<file path="config.mk">
export PLATFORM = ihp-sg13g2
export DESIGN_NAME = fetch_queue_flat
export DESIGN_NICKNAME = d
export VERILOG_FILES = /design/src/rtl/fetch_queue_pkg.sv /design/src/rtl/fetch_queue_if.sv /design/src/rtl/fetch_queue.sv /design/src/flat_wrapper.sv
export SDC_FILE = /design/constraint.sdc
export NUM_CORES = 1
export LEC_CHECK = 0
export BUFFER_PORTS_ARGS = -buffer_cell sg13g2_buf_2
export CAP_MARGIN = 30
export CORE_AREA = 20 20 310 313
export CTS_BUF_LIST = sg13g2_buf_2 sg13g2_buf_4 sg13g2_buf_8
export DETAILED_ROUTE_END_ITERATION = 7
export DIE_AREA = 0 0 330 333
export GPL_TIMING_DRIVEN = 0
export PLACE_DENSITY_LB_ADDON = 0.3
export SLEW_MARGIN = 25
export SYNTH_ARGS = -nofsm -noshare
export SYNTH_HDL_FRONTEND = slang
export SYNTH_SLANG_ARGS = --single-unit
</file>
<file path="constraint.sdc">
create_clock -name FQ_CLK -period 2.15 [get_ports FQ_CLK]
set_input_delay 0.1075 -clock FQ_CLK [delete_from_list [all_inputs] [get_ports FQ_CLK]]
set_output_delay 0.1075 -clock FQ_CLK [all_outputs]
set_load 0.1 [all_outputs]
</file>
<file path="src/rtl/fetch_queue_pkg.sv">
// Shared front-end sizing constants for the fetch path.
package cpu_sizes;
    localparam int unsigned INSTR_WINDOW     = 2;
    localparam int unsigned FQ_DEPTH_DEFAULT = 8;

    typedef logic [31:0] word_t;
endpackage

</file>
<file path="src/rtl/fetch_queue_if.sv">
// Fetch-window input, decode-side output and status of the fetch queue.
interface fetch_queue_if #(
    parameter int unsigned FQ_DEPTH = cpu_sizes::FQ_DEPTH_DEFAULT
);
    localparam int unsigned CNT_W = $clog2(FQ_DEPTH) + 1;

    logic                                            FQ_FLUSH;
    logic                                            FQ_IN_VALID;
    logic [cpu_sizes::INSTR_WINDOW-1:0][31:0]        FQ_IN_PC;
    logic [cpu_sizes::INSTR_WINDOW-1:0][31:0]        FQ_IN_INSTR;
    logic                                            FQ_IN_READY;
    logic                                            FQ_OUT_VALID;
    logic [31:0]                                     FQ_OUT_PC;
    logic [31:0]                                     FQ_OUT_INSTR;
    logic                                            FQ_OUT_READY;
    logic [CNT_W-1:0]                                FQ_COUNT;

    modport master (
        output FQ_FLUSH, FQ_IN_VALID, FQ_IN_PC, FQ_IN_INSTR, FQ_OUT_READY,
        input  FQ_IN_READY, FQ_OUT_VALID, FQ_OUT_PC, FQ_OUT_INSTR, FQ_COUNT
    );

    modport slave (
        input  FQ_FLUSH, FQ_IN_VALID, FQ_IN_PC, FQ_IN_INSTR, FQ_OUT_READY,
        output FQ_IN_READY, FQ_OUT_VALID, FQ_OUT_PC, FQ_OUT_INSTR, FQ_COUNT
    );
endinterface

</file>
<file path="src/rtl/fetch_queue.sv">
// Circular instruction queue: accepts INSTR_WINDOW instructions per push, hands one per pop
// to decode.
module fetch_queue
    import cpu_sizes::*;
#(
    parameter int unsigned FQ_DEPTH = FQ_DEPTH_DEFAULT
) (
    input  logic          FQ_CLK,
    input  logic          FQ_RST,
    fetch_queue_if.slave  fq
);
    localparam int unsigned PTR_W = $clog2(FQ_DEPTH);
    localparam int unsigned CNT_W = PTR_W + 1;

    if ((FQ_DEPTH & (FQ_DEPTH - 1)) != 0 || FQ_DEPTH < 2 * INSTR_WINDOW) begin : g_bad_depth
        $error("fetch_queue: FQ_DEPTH must be a power of two and >= 2*INSTR_WINDOW");
    end

    word_t            r_pc_mem    [FQ_DEPTH];
    word_t            r_instr_mem [FQ_DEPTH];
    logic [PTR_W-1:0] r_wptr;
    logic [PTR_W-1:0] r_rptr;
    logic [CNT_W-1:0] r_count;

    logic             w_in_ready;
    logic             w_out_valid;
    logic             w_push;
    logic             w_pop;
    logic [CNT_W-1:0] w_count_nxt;

    // Readiness looks only at the registered count; a same-cycle pop earns no credit.
    assign w_in_ready  = (r_count <= CNT_W'(FQ_DEPTH - INSTR_WINDOW)) && !fq.FQ_FLUSH && !FQ_RST;
    assign w_out_valid = (r_count != '0);
    assign w_push      = fq.FQ_IN_VALID && w_in_ready;
    assign w_pop       = w_out_valid && fq.FQ_OUT_READY && !fq.FQ_FLUSH;

    always_comb begin
        w_count_nxt = r_count;
        if (fq.FQ_FLUSH) begin
            w_count_nxt = '0;
        end else begin
            unique case ({w_push, w_pop})
                2'b10:   w_count_nxt = r_count + CNT_W'(INSTR_WINDOW);
                2'b01:   w_count_nxt = r_count - CNT_W'(1);
                2'b11:   w_count_nxt = r_count + CNT_W'(INSTR_WINDOW - 1);
                default: w_count_nxt = r_count;
            endcase
        end
    end

    always_ff @(posedge FQ_CLK or posedge FQ_RST) begin
        if (FQ_RST) begin
            r_count <= '0;
            r_wptr  <= '0;
            r_rptr  <= '0;
        end else begin
            r_count <= w_count_nxt;
            if (fq.FQ_FLUSH) begin
                r_wptr <= '0;
                r_rptr <= '0;
            end else begin
                if (w_push) r_wptr <= r_wptr + PTR_W'(INSTR_WINDOW);
                if (w_pop)  r_rptr <= r_rptr + PTR_W'(1);
            end
        end
    end

    // Storage is never read while empty, so it carries no reset.
    always_ff @(posedge FQ_CLK) begin
        if (w_push) begin
            for (int i = 0; i < int'(INSTR_WINDOW); i++) begin
                r_pc_mem[r_wptr + PTR_W'(i)]    <= fq.FQ_IN_PC[i];
                r_instr_mem[r_wptr + PTR_W'(i)] <= fq.FQ_IN_INSTR[i];
            end
        end
    end

    assign fq.FQ_IN_READY  = w_in_ready;
    assign fq.FQ_OUT_VALID = w_out_valid;
    assign fq.FQ_OUT_PC    = w_out_valid ? r_pc_mem[r_rptr]    : '0;
    assign fq.FQ_OUT_INSTR = w_out_valid ? r_instr_mem[r_rptr] : '0;
    assign fq.FQ_COUNT     = r_count;
endmodule

</file>
<file path="src/flat_wrapper.sv">
// flat-port wrapper written by rule: the top's interface ports become plain ports
module fetch_queue_flat import cpu_sizes::*;
#(
    parameter int unsigned FQ_DEPTH = FQ_DEPTH_DEFAULT
)
  (FQ_CLK, FQ_RST, fq_FQ_FLUSH, fq_FQ_IN_VALID, fq_FQ_IN_PC, fq_FQ_IN_INSTR, fq_FQ_OUT_READY, fq_FQ_IN_READY, fq_FQ_OUT_VALID, fq_FQ_OUT_PC, fq_FQ_OUT_INSTR, fq_FQ_COUNT);
  fetch_queue_if #(.FQ_DEPTH(FQ_DEPTH)) fq_i ();
  input  logic FQ_CLK;
  input  logic FQ_RST;
  input wire logic [$bits(fq_i.FQ_FLUSH)-1:0] fq_FQ_FLUSH;
  input wire logic [$bits(fq_i.FQ_IN_VALID)-1:0] fq_FQ_IN_VALID;
  input wire logic [$bits(fq_i.FQ_IN_PC)-1:0] fq_FQ_IN_PC;
  input wire logic [$bits(fq_i.FQ_IN_INSTR)-1:0] fq_FQ_IN_INSTR;
  input wire logic [$bits(fq_i.FQ_OUT_READY)-1:0] fq_FQ_OUT_READY;
  output wire logic [$bits(fq_i.FQ_IN_READY)-1:0] fq_FQ_IN_READY;
  output wire logic [$bits(fq_i.FQ_OUT_VALID)-1:0] fq_FQ_OUT_VALID;
  output wire logic [$bits(fq_i.FQ_OUT_PC)-1:0] fq_FQ_OUT_PC;
  output wire logic [$bits(fq_i.FQ_OUT_INSTR)-1:0] fq_FQ_OUT_INSTR;
  output wire logic [$bits(fq_i.FQ_COUNT)-1:0] fq_FQ_COUNT;
  assign fq_i.FQ_FLUSH = fq_FQ_FLUSH;
  assign fq_i.FQ_IN_VALID = fq_FQ_IN_VALID;
  assign fq_i.FQ_IN_PC = fq_FQ_IN_PC;
  assign fq_i.FQ_IN_INSTR = fq_FQ_IN_INSTR;
  assign fq_i.FQ_OUT_READY = fq_FQ_OUT_READY;
  assign fq_FQ_IN_READY = fq_i.FQ_IN_READY;
  assign fq_FQ_OUT_VALID = fq_i.FQ_OUT_VALID;
  assign fq_FQ_OUT_PC = fq_i.FQ_OUT_PC;
  assign fq_FQ_OUT_INSTR = fq_i.FQ_OUT_INSTR;
  assign fq_FQ_COUNT = fq_i.FQ_COUNT;
  fetch_queue #(.FQ_DEPTH(FQ_DEPTH)) u_core (.FQ_CLK(FQ_CLK), .FQ_RST(FQ_RST), .fq(fq_i));
endmodule
</file>
Word-level counts from Yosys, hierarchy flattened. Memories as Yosys holds them, arrays and structs flattened. Cells that the tools add are included.

Memories: 2. Output and inout bits: 70. Bits in registers: 10. RAM bits: 512.

Memories: u_core.r_instr_mem (depth 8, width 32, read ports 1, clocked after Yosys merged registers in 0, wr ports 2, line fetch_queue.sv:20) `word_t r_instr_mem [FQ_DEPTH];`; u_core.r_pc_mem (depth 8, width 32, read ports 1, clocked after Yosys merged registers in 0, wr ports 2, line fetch_queue.sv:19) `word_t r_pc_mem [FQ_DEPTH];`.

Add/sub/neg operators: 6. Reduce and logical (&&, ||, !) cells: 11. Equal/unequal tests: 3. Mux-type cells: 10. Order comparisons: 1.

Operators by type and width (count): 32-bit 2-to-1 mux (2); 3-bit 2-to-1 mux (4); 4-bit one-hot mux with 3 select lines (1); 4-bit nonzero test (2); 3-bit by 1-bit adder with 3-bit output, second input constant (2); 1-bit logical AND (5); 4-bit by 1-bit adder with 4-bit output, second input constant (1); 4-bit by 2-bit adder with 4-bit output, second input constant (1); 2-bit == test, second input constant (2); 4-bit by 3-bit <= comparator with 1-bit output, second input constant (1); 4-bit 2-to-1 mux (1); 2-bit nonzero test (2); 4-bit by 1-bit subtractor with 4-bit output, second input constant (1); 3-bit by 2-bit adder with 3-bit output, second input constant (1); 2-bit by 1-bit == test with 1-bit output, second input constant (1); 1-bit zero test (2); 1-bit 2-to-1 mux (2).

Logic depth before layout (Yosys ltp). Gate-level depths: netlist (run 1).

Word-level depth: 7. Mapped depth: 9. Mapped depth without buffers: 5.

Worst setup path after synthesis (run 1). Ideal clock, no wire load.

Path kind: register to output. Start point: register u_core.r_count[1] (netlist: u_core.fq.FQ_COUNT[1]). End point: output port fq_FQ_OUT_INSTR[0]. Cell stages (with the launch flop): 6. Path buffers: 3. Path slack: 0.365 ns. Arrival: 1.678 ns. Cells stage by stage: dfrbpq_1 buf_4 nor4_1 buf_1 buf_1 a21oi_1.

Cells in the longest elaborated chain, start to end: 2.

Ends and longest elaborated chain: start: declaration (line fetch_queue.sv:23) `logic [CNT_W-1:0] r_count;`; start signal: assignment (line fetch_queue.sv:57) `r_count <= w_count_nxt;`; 4-bit nonzero test (line fetch_queue.sv:33) `assign w_out_valid = (r_count != '0);`; 32-bit 2-to-1 mux (line fetch_queue.sv:81) `assign fq.FQ_OUT_INSTR = w_out_valid ? r_instr_mem[r_rptr] : '0;`; end: declaration (line flat_wrapper.sv:18) `output wire logic [$bits(fq_i.FQ_OUT_INSTR)-1:0] fq_FQ_OUT_INSTR;`.

No other way between the ends.

Final worst setup path (run 1).
Start point: register u_core.r_rptr[2]. End point: output port fq_FQ_OUT_INSTR[22].

Cells in the longest elaborated chain, start to end: 2.

Ends and longest elaborated chain: start: declaration (line fetch_queue.sv:22) `logic [PTR_W-1:0] r_rptr;`; start signal: assignment (line fetch_queue.sv:63) `if (w_pop) r_rptr <= r_rptr + PTR_W'(1);`; memory 8 x 32 bit; 32-bit 2-to-1 mux (line fetch_queue.sv:81).

No other way between the ends.

==> results of run 1 <==
-- per-stage QoR --
step | worst slack [ns] | hold WS [ns] | instance area [um^2]
final | 0.137 | 0.0723 | 55300
after global routing | -0.00357 | 0.0574 | 55300
after CTS | 0.00211 | 0.0408 | 55200
after detailed placement | -0.422 | 0.237 | 50400
after global placement | 0.127 | 0.246 | 49700
after floorplan | 0.365 | 0.221 | 47900
-- layout by cell type, fill, tap and decap left out, types with 2 or more instances in the layout --
| cell | count |
|---|---|
| xor2_1 | 4 |
| nand3_1 | 4 |
| mux4_1 | 128 |
| buf_4 | 54 |
| buf_8 | 122 |
| inv_1 | 7 |
| nor4_1 | 4 |
| nor2_1 | 7 |
| nand2_1 | 67 |
| dlygate4sd3_1 | 130 |
| mux2_1 | 513 |
| buf_16 | 25 |
| tiehi | 512 |
| and2_1 | 2 |
| buf_1 | 94 |
| nor2_2 | 2 |
| a21oi_1 | 68 |
| nand2b_1 | 66 |
| buf_2 | 225 |
| dfrbpq_1 | 520 |
| a21o_1 | 3 |
| nand4_1 | 4 |
-- cell type report --
class                   count  area [um^2]
fillers                  3527        27900
plain buffers             118         2290
clock buffers              97         2290
inverters                   6         32.7
repair buffers            435         5060
clock inverters             2         23.6
multi-input cells         882        16300
flip-flops and latches    521        25500
tie cells                 512         3720
-- cells by family after synthesis --
group	count (synthesis)	share of synthesized area [%]
buf+inv	125	5.23
compound gates	73	1.54
simple gates	163	3.14
xor+xnor	5	0.164
other cells	1	0.0164
flops	521	57.8
mux	641	32.1
-- cell usage after synthesis (3+ instances only) --
cell type  count  area share (%)
nand4_1        4           0.099
buf_16        25             2.6
nor4_1         5            0.12
a21o_1         3           0.086
nand3_1        4           0.082
nand2b_1      66             1.4
a21oi_1       69             1.4
mux2_1       513              21
nor2_1         7            0.12
mux4_1       128              11
buf_1         40            0.66
nand2_1       67             1.1
buf_8         20             1.1
buf_2         21            0.43
xor2_1         4            0.13
inv_1          6           0.074
buf_4         13            0.43
dfrbpq_1     521              58
-- worst paths after layout --
check,from,to,slack [ns],cells after the start
min,fq_FQ_FLUSH,u_core.fq.FQ_COUNT[3],0.07,3
min reg2reg,u_core.r_instr_mem[7][2],u_core.r_instr_mem[7][2],0.32,1
max reg2reg,u_core.fq.FQ_COUNT[3],u_core.r_instr_mem[3][2],0.15,12
max in group asynchronous,FQ_RST,u_core.r_rptr[1],1.45,4
min in group asynchronous,FQ_RST,u_core.r_rptr[2],0.40,3
max,u_core.r_rptr[2],fq_FQ_OUT_INSTR[22],0.14,8
-- worst reg2reg max path, stage by stage (launching register included) --
cell and delay, ns:
dfrbpq_1 0.23, nor3_2 0.15, buf_8 0.11, buf_1 0.15, nand4_1 0.12, buf_2 0.12
nor2_2 0.07, buf_8 0.10, buf_16 0.08, buf_2 0.22, buf_16 0.14, buf_2 0.19
mux2_1 0.21
-- metal layers --
metal	part of all wire (%)	track usage (%)	wire length (um)
Metal4	1.1	0	1050
Metal5	0	0	0
Metal3	44	17.6	41000
Metal2	55	26.6	50500
-- power groups by stage --
| stage | sequential (mW) | combinational, mW | clock (mW) |
|---|---|---|---|
| after floorplan | 15.2 | 2.37 | 0 |
| after global placement | 15.3 | 2.99 | 0 |
| after detailed placement | 15.4 | 3.10 | 0 |
| after CTS | 15.2 | 3.33 | 5.83 |
| after global routing | 15.3 | 3.57 | 6.18 |
| final | 15.2 | 3.35 | 5.82 |
-- what timing repair did --
| item | in CTS | in global routing |
|---|---|---|
| setup buffers | 2 | 0 |
| hold buffers | 130 | 0 |
| gates cloned | 0 | 0 |
| pin swaps | 1 | 1 |
| endpoints found under the setup margin | 127 | 95 |
| hold endpoints to repair | 515 | 0 |
| resized for setup | 78 | 26 |
-- state kept, by name, summed over array words and instances, names as in the netlist --
signal and count:
u_core.fq.FQ_COUNT 4, u_core.r_instr_mem 256, u_core.r_pc_mem 256, u_core.r_rptr 3, u_core.r_wptr 2
==> results_dict.tcl, run 1 <==
set metrics [dict create \
    drc 0 \
    p_switching_mw 4.69 \
    numCtsBuffers 83 \
    fp.coreArea_mm2 0.0832 \
    power_density_mw_per_mm2 442 \
    cp_common_cell "buf_2" \
    ctsHtreeMaxLevel 4 \
    row_count 76 \
    path_cells "buf_2 > buf_4 > buf_2 > buf_2 > mux4_1 > nand2_1 > a21oi_1 > buf_2" \
    max_stage_delay_ns 0.30 \
    critPathBufInv 5 \
    syn_inst 1529 \
    vias 14900 \
    postRouteAntennaNets 0 \
    cp-start-kind "flop" \
    max_freq_mhz 497 \
    leakage_nw 2200 \
    drt_iter0_markers 629 \
    initial_utilization_pct 53.1 \
    slowest_stage "mux4_1" \
    diodes 0 \
    die_y_um 333 \
    nets 2692 \
    critPathCaptureType "output port" \
    routed_wl_um 92500 \
    timing_worst_setup_path_type "reg2out" \
    first_pass_iters 4 \
    worst_pin_slew_ns 0.423 \
    cts_buffer_depth 3 \
    cts.clk_slew.worst_paths_ns 0.03 \
    placedCellCount 2343 \
    internal_power_mw 19.7 \
    die_area_mm2 0.110 \
    grt.overflow.total 0 \
    syn_to_final_growth_pct 25.2 \
    hp-class "in2reg" \
    clock_skew_ns 0.00931 \
    clk_latency_ns 0.36 \
    period_needed_ns 2.01 \
    port_buffers 199 \
    seqPwrFrac_pct 62.4 \
    switching_share_pct 19.2 \
    synth.avg_cell_area_um2 28.9 \
    p_total_mw 24.4 \
    grt_max_degree 17 \
    fanout_violations 1 \
    clkPwrFrac_pct 23.8 \
    drive_above_1_share_pct 16.8 \
    post-route-period-util_pct 93.6 \
    vdd_drop_max_mv 6.92 \
    gp_congestion 0.519 \
    ys_warn_count 1 \
    finalSetupViolations 0 \
    violations "fanout limit" \
    cts_num_sinks 521 \
    final_util_pct 66.5 \
    grt_pass1_wl_um 135000 \
    io_pins 203 \
    cp_max_fo 8 \
    outcome "finished with violations" \
    cts_tree "built" \
    arrival_ns 1.91 \
    ys.flop_type "dfrbpq_1" \
    maxCapViolations 0 \
    root_buffer "buf_8" \
    grt_usage_pct 10.8 \
    drv_slew 0 \
    vias_per_cell 5.81 \
    yosysSeqAreaShare_pct 57.8 \
    required_ns 2.04 \
    taps 0 \
    syn_area_mm2 0.0442 \
    finalHoldViolCount 0 \
    first_global_vias 16600 \
    antenna_found_initial 0 \
    synth.distinct_cells 29 \
    final_cells 2573 \
    hpwl_um 70200 \
    crit_family "buffers and inverters" \
    relSlewSlack_pct 83.1 \
    wl_per_cell_um 35.9 \
    ys_ff_latch 521 \
    final.setup.tns_ns 0 \
    combPwrFrac_pct 13.7 \
    die_w_um 330 \
]
(Power assumes the default switching activity.)
==> inputs of run 2 (changes only) <==
--- a/config.mk
+++ b/config.mk
@@ -7,6 +7,8 @@
 export LEC_CHECK = 0
 export BUFFER_PORTS_ARGS = -buffer_cell sg13g2_buf_2
 export CAP_MARGIN = 30
+export CELL_PAD_IN_SITES_DETAIL_PLACEMENT = 1
+export CELL_PAD_IN_SITES_GLOBAL_PLACEMENT = 1
 export CORE_AREA = 20 20 310 313
 export CTS_BUF_LIST = sg13g2_buf_2 sg13g2_buf_4 sg13g2_buf_8
 export DETAILED_ROUTE_END_ITERATION = 7
==> results_dict.tcl, run 2 (synthesis results as in run 1) <==
set metrics [dict create \
    layout_common_cells "dfrbpq_1 (520), mux2_1 (513), tiehi (512)" \
    syn_to_final_growth_pct 25.5 \
    first_global_vias 17000 \
    die_y_um 333 \
    maxCapViolations 0 \
    clk_latency_ns 0.36 \
    diodes 0 \
    final_util_pct 66.6 \
    hold_start "fq_FQ_FLUSH" \
    hp-class "in2reg" \
    drive_above_1_share_pct 17.3 \
    cp_max_fo 8 \
    violations "fanout limit" \
    combPwrFrac_pct 14.0 \
    arrival_ns 2.24 \
    cts_num_sinks 521 \
    cp-start-kind "flop" \
    relSlewSlack_pct 84.1 \
    initial_utilization_pct 53.1 \
    fanout_violations 1 \
    postRouteAntennaNets 0 \
    outcome "finished with violations" \
    fp.coreArea_mm2 0.0832 \
    nets 2693 \
    timing_worst_setup_path_type "reg2reg" \
    p_switching_mw 4.80 \
    drc 0 \
    critPathCaptureType "flop" \
    root_buffer "buf_8" \
    finalHoldViolCount 0 \
    taps 0 \
    grt.overflow.total 0 \
    row_count 76 \
    max_freq_mhz 498 \
    vias_per_cell 5.88 \
    finalSetupViolations 0 \
    die_area_mm2 0.110 \
    grt_pass1_wl_um 144000 \
    vias 15100 \
    ctsHtreeMaxLevel 4 \
    cts_buffer_depth 3 \
    clkPwrFrac_pct 23.9 \
    port_buffers 199 \
    first_pass_iters 4 \
    switching_share_pct 19.6 \
    cp-startpoint "u_core.fq.FQ_COUNT[3]" \
    gp_congestion 0.516 \
    grt_usage_pct 11.6 \
    post-route-period-util_pct 93.4 \
    drt_iter0_markers 636 \
    cts_tree "built" \
    clock_skew_ns 0.0103 \
    required_ns 2.38 \
    die_w_um 330 \
    seqPwrFrac_pct 62.1 \
    power_density_mw_per_mm2 443 \
    hpwl_um 73800 \
    final_common_cell "dfrbpq_1" \
    drv_slew 0 \
    leakage_nw 1940 \
    numCtsBuffers 83 \
    final.setup.tns_ns 0 \
    internal_power_mw 19.7 \
    r2r-start "u_core.fq.FQ_COUNT[3]" \
    cts.clk_slew.worst_paths_ns 0.03 \
    worst_pin_slew_ns 0.400 \
    period_needed_ns 2.01 \
    grt_max_degree 17 \
    antenna_found_initial 0 \
    p_total_mw 24.5 \
    vdd_drop_max_mv 7.60 \
    io_pins 203 \
    routed_wl_um 99000 \
    wl_per_cell_um 38.5 \
]
==> run 2: worst paths after layout <==
check / slack, ns / endpoint / cells past startpoint
min reg2reg: 0.32 / u_core.r_instr_mem[0][2] / 1
max reg2reg: 0.14 / u_core.r_instr_mem[3][2] / 13
min in group asynchronous: 0.42 / u_core.r_rptr[2] / 3
max in group asynchronous: 1.42 / u_core.fq.FQ_COUNT[0] / 4
max: 0.14 / u_core.r_instr_mem[3][2] / 13
min: 0.08 / u_core.r_wptr[2] / 3
==> run 2: what timing repair did <==
item | in CTS | in global routing
hold buffers | 130 | 0
endpoints found under the setup margin | 127 | 149
pin swaps | 1 | 0
gates resized for setup | 79 | 50
setup buffers | 3 | 0
endpoints found under the hold margin | 515 | 0
==> run 2: metal layers <==
metal / wire (um) / vias up / share of wire, % / GRT usage, %
Metal1: - / 7771 / - / -
Metal2: 56300 / 7171 / 57 / 29.6
Metal3: 41300 / 191 / 42 / 17.7
Metal4: 1380 / 0 / 1.4 / 0.0841
Metal5: 0 / - / 0 / 0
==> run 2: critical path, cell delays in order, from the launching register on <==
cell,delay [ns]
dfrbpq_1,0.23
nor3_2,0.16
buf_8,0.11
buf_1,0.16
nand4_1,0.14
buf_2,0.12
buf_2,0.09
nor2_2,0.08
buf_8,0.11
buf_16,0.07
buf_4,0.16
buf_16,0.11
buf_4,0.15
mux2_1,0.18
==> run 2: final cells by class <==
cell class | count | area [um^2]
fill | 4394 | 27700
multi-input combinational | 882 | 16400
buffer | 118 | 2290
timing repair buffer | 436 | 5180
sequential | 521 | 25500
inverter | 6 | 32.7
tie | 512 | 3720
clock inverter | 2 | 23.6
clock buffer | 97 | 2290
==> run 2: metrics by stage <==
stage	worst slack (ns)	cell area, um^2	hold WS [ns]	cells
2_1_floorplan	0.365	47900	0.221	2040
3_3_place_gp	0.186	49700	0.243	2239
3_5_place_dp	-0.482	50400	0.239	2343
4_1_cts	0.00103	55200	0.0312	2574
5_1_grt	-0.0197	55400	0.0238	2574
6_report	0.142	55400	0.0846	2574
==> run 2: power by group through the flow <==
| stage | logic [mW] | registers (mW) | clock network, mW |
|---|---|---|---|
| CTS | 3.37 | 15.3 | 5.89 |
| global placement | 3.00 | 15.3 | 0 |
| detailed placement | 3.14 | 15.4 | 0 |
| global route | 3.66 | 15.3 | 6.24 |
| floorplan | 2.37 | 15.2 | 0 |
| finish | 3.44 | 15.3 | 5.86 |
==> inputs of run 3 (changes only) <==
--- a/config.mk
+++ b/config.mk
@@ -14,7 +14,7 @@
 export DETAILED_ROUTE_END_ITERATION = 7
 export DIE_AREA = 0 0 330 333
 export GPL_TIMING_DRIVEN = 0
-export PLACE_DENSITY_LB_ADDON = 0.3
+export PLACE_DENSITY = 0.92
 export SLEW_MARGIN = 25
 export SYNTH_ARGS = -nofsm -noshare
 export SYNTH_HDL_FRONTEND = slang
==> results_dict.tcl, run 3 (synthesis results as in run 1) <==
set metrics [dict create \
    p_total_mw 24.8 \
    power_density_mw_per_mm2 448 \
    final_common_cell "dfrbpq_1" \
    finalSetupViolations 0 \
    numCtsBuffers 83 \
    nets 2694 \
    critPathBufInv 6 \
    leakage_nw 1930 \
    dpl-instance-area_mm2 0.0504 \
    die_area_mm2 0.110 \
    root_buffer "buf_8" \
    switching_share_pct 20.4 \
    grt_usage_pct 12.8 \
    hpwl_um 75800 \
    clkPwrFrac_pct 24.1 \
    critPathCaptureType "output port" \
    violations "fanout limit" \
    port_buffers 199 \
    syn_to_final_growth_pct 25.3 \
    crit_family "buffers and inverters" \
    final_cells 2575 \
    drive_above_1_share_pct 17.0 \
    post-route-period-util_pct 94.5 \
    combPwrFrac_pct 14.2 \
    hold_start "fq_FQ_FLUSH" \
    p_switching_mw 5.06 \
    dp_slack_ns -0.424 \
    timing_worst_setup_path_type "reg2out" \
    cp_common_cell "buf_2" \
    io_pins 203 \
    relSlewSlack_pct 83.4 \
    vias 16000 \
    internal_power_mw 19.7 \
    seqPwrFrac_pct 61.7 \
    final_util_pct 66.5 \
    r2r_setup_slack_ns 0.12 \
    vdd_drop_max_mv 5.19 \
    grt_pass1_wl_um 156000 \
    clk_latency_ns 0.36 \
    rsz0062_at_grt "true" \
    routed_wl_um 110000 \
    maxCapViolations 0 \
    finalHoldViolCount 0 \
    path_cells "buf_2 > buf_2 > buf_4 > buf_2 > buf_8 > mux4_1 > nand2_1 > a21oi_1 > buf_2" \
    max_freq_mhz 492 \
    wl_per_cell_um 42.7 \
    cts_buffer_depth 3 \
    r2r-start "u_core.fq.FQ_COUNT[3]" \
    final.setup.tns_ns 0 \
    required_ns 2.04 \
    cts_num_sinks 521 \
    slowest_stage "mux4_1" \
    drv_slew 0 \
    arrival_ns 1.93 \
    hp-class "in2reg" \
    postRouteAntennaNets 0 \
    taps 0 \
    initial_utilization_pct 53.1 \
    fp.coreArea_mm2 0.0832 \
    diodes 0 \
    ff2ff_path_depth 12 \
    grt.overflow.total 0 \
    vias_per_cell 6.23 \
    grt_max_degree 17 \
    cts.clk_slew.worst_paths_ns 0.03 \
    final.setup.worst_slack_ns 0.117 \
    min_to "u_core.fq.FQ_COUNT[3]" \
    die_y_um 333 \
    placedCellCount 2343 \
    cts_tree "built" \
    cp-start-kind "flop" \
    outcome "finished with violations" \
    period_needed_ns 2.03 \
    layout_common_cells "dfrbpq_1 (520), mux2_1 (513), tiehi (512)" \
    first_pass_iters 5 \
    gp_congestion 0.511 \
    holdWs_ns 0.0890 \
    final_cell_area_mm2 0.0553 \
    row_count 76 \
    die_w_um 330 \
    max_stage_delay_ns 0.24 \
    clock_skew_ns 0.0105 \
    first_global_vias 17400 \
    antenna_found_initial 0 \
    cp_max_fo 8 \
    fanout_violations 1 \
    worstReg2RegEnd "u_core.r_instr_mem[3][7]" \
    ctsHtreeMaxLevel 4 \
    hold_depth 3 \
    drc 0 \
    worst_pin_slew_ns 0.416 \
    drt_iter0_markers 938 \
]
==> run 3: area by class of cell <==
| class | instances | area [um^2] |
|---|---|---|
| Timing Repair Buffer | 437 | 5110 |
| Sequential cell | 521 | 25500 |
| Multi-Input combinational cell | 882 | 16400 |
| Buffer | 118 | 2290 |
| Fill cell | 4408 | 27800 |
| Clock buffer | 97 | 2290 |
| Clock inverter | 2 | 23.6 |
| Tie cell | 512 | 3720 |
| Inverter | 6 | 32.7 |
==> run 3: worst max-delay path by stage <==
stage,startpoint,depth (start not counted),endpoint,slack (ns)
finish,u_core.r_rptr[2],9,fq_FQ_OUT_PC[17],0.12
global route,u_core.fq.FQ_COUNT[3],12,u_core.r_instr_mem[3][7],-0.02
CTS,u_core.fq.FQ_COUNT[1],11,u_core.r_pc_mem[0][18],-0.001
detailed placement,fq_FQ_FLUSH,13,u_core.r_instr_mem[6][20],-0.42
global placement,u_core.r_rptr[0],7,fq_FQ_OUT_PC[0],0.13
floorplan,u_core.fq.FQ_COUNT[1],5,fq_FQ_OUT_INSTR[0],0.36
==> run 3: timing repair <==
action / 4_1_cts / 5_1_grt
setup buffers: 0 / 2
pin swaps: 0 / 1
endpoints found under the hold margin: 514 / 2
endpoints found under the setup margin: 123 / 148
resized for setup: 64 / 42
hold buffers: 131 / 1
==> run 3: power groups by stage <==
| stage | logic [mW] | clock network, mW | registers [mW] |
|---|---|---|---|
| 3_3_place_gp | 3.00 | 0 | 15.3 |
| 6_report | 3.53 | 5.97 | 15.3 |
| 2_1_floorplan | 2.37 | 0 | 15.2 |
| 4_1_cts | 3.38 | 5.89 | 15.3 |
| 3_5_place_dp | 3.15 | 0 | 15.4 |
| 5_1_grt | 3.73 | 6.29 | 15.4 |
==> run 3: worst register-to-register path, delay by kind of cell (launching register included) <==
family        cells  stage delay (ns)
buf+inv           8             1.12
simple gates      3             0.35
flops             1             0.23
mux               1             0.22
==> run 3: routing by layer <==
layer   up-vias  wire length (um)  share of wire [%]  GRT usage, %
Metal4        7              3250                3.0         0.360
Metal2     7839             63000                 57          33.6
Metal3      416             43600                 40          18.6
Metal1     7776                 -                  -             -
Metal5        -                56              0.051             0
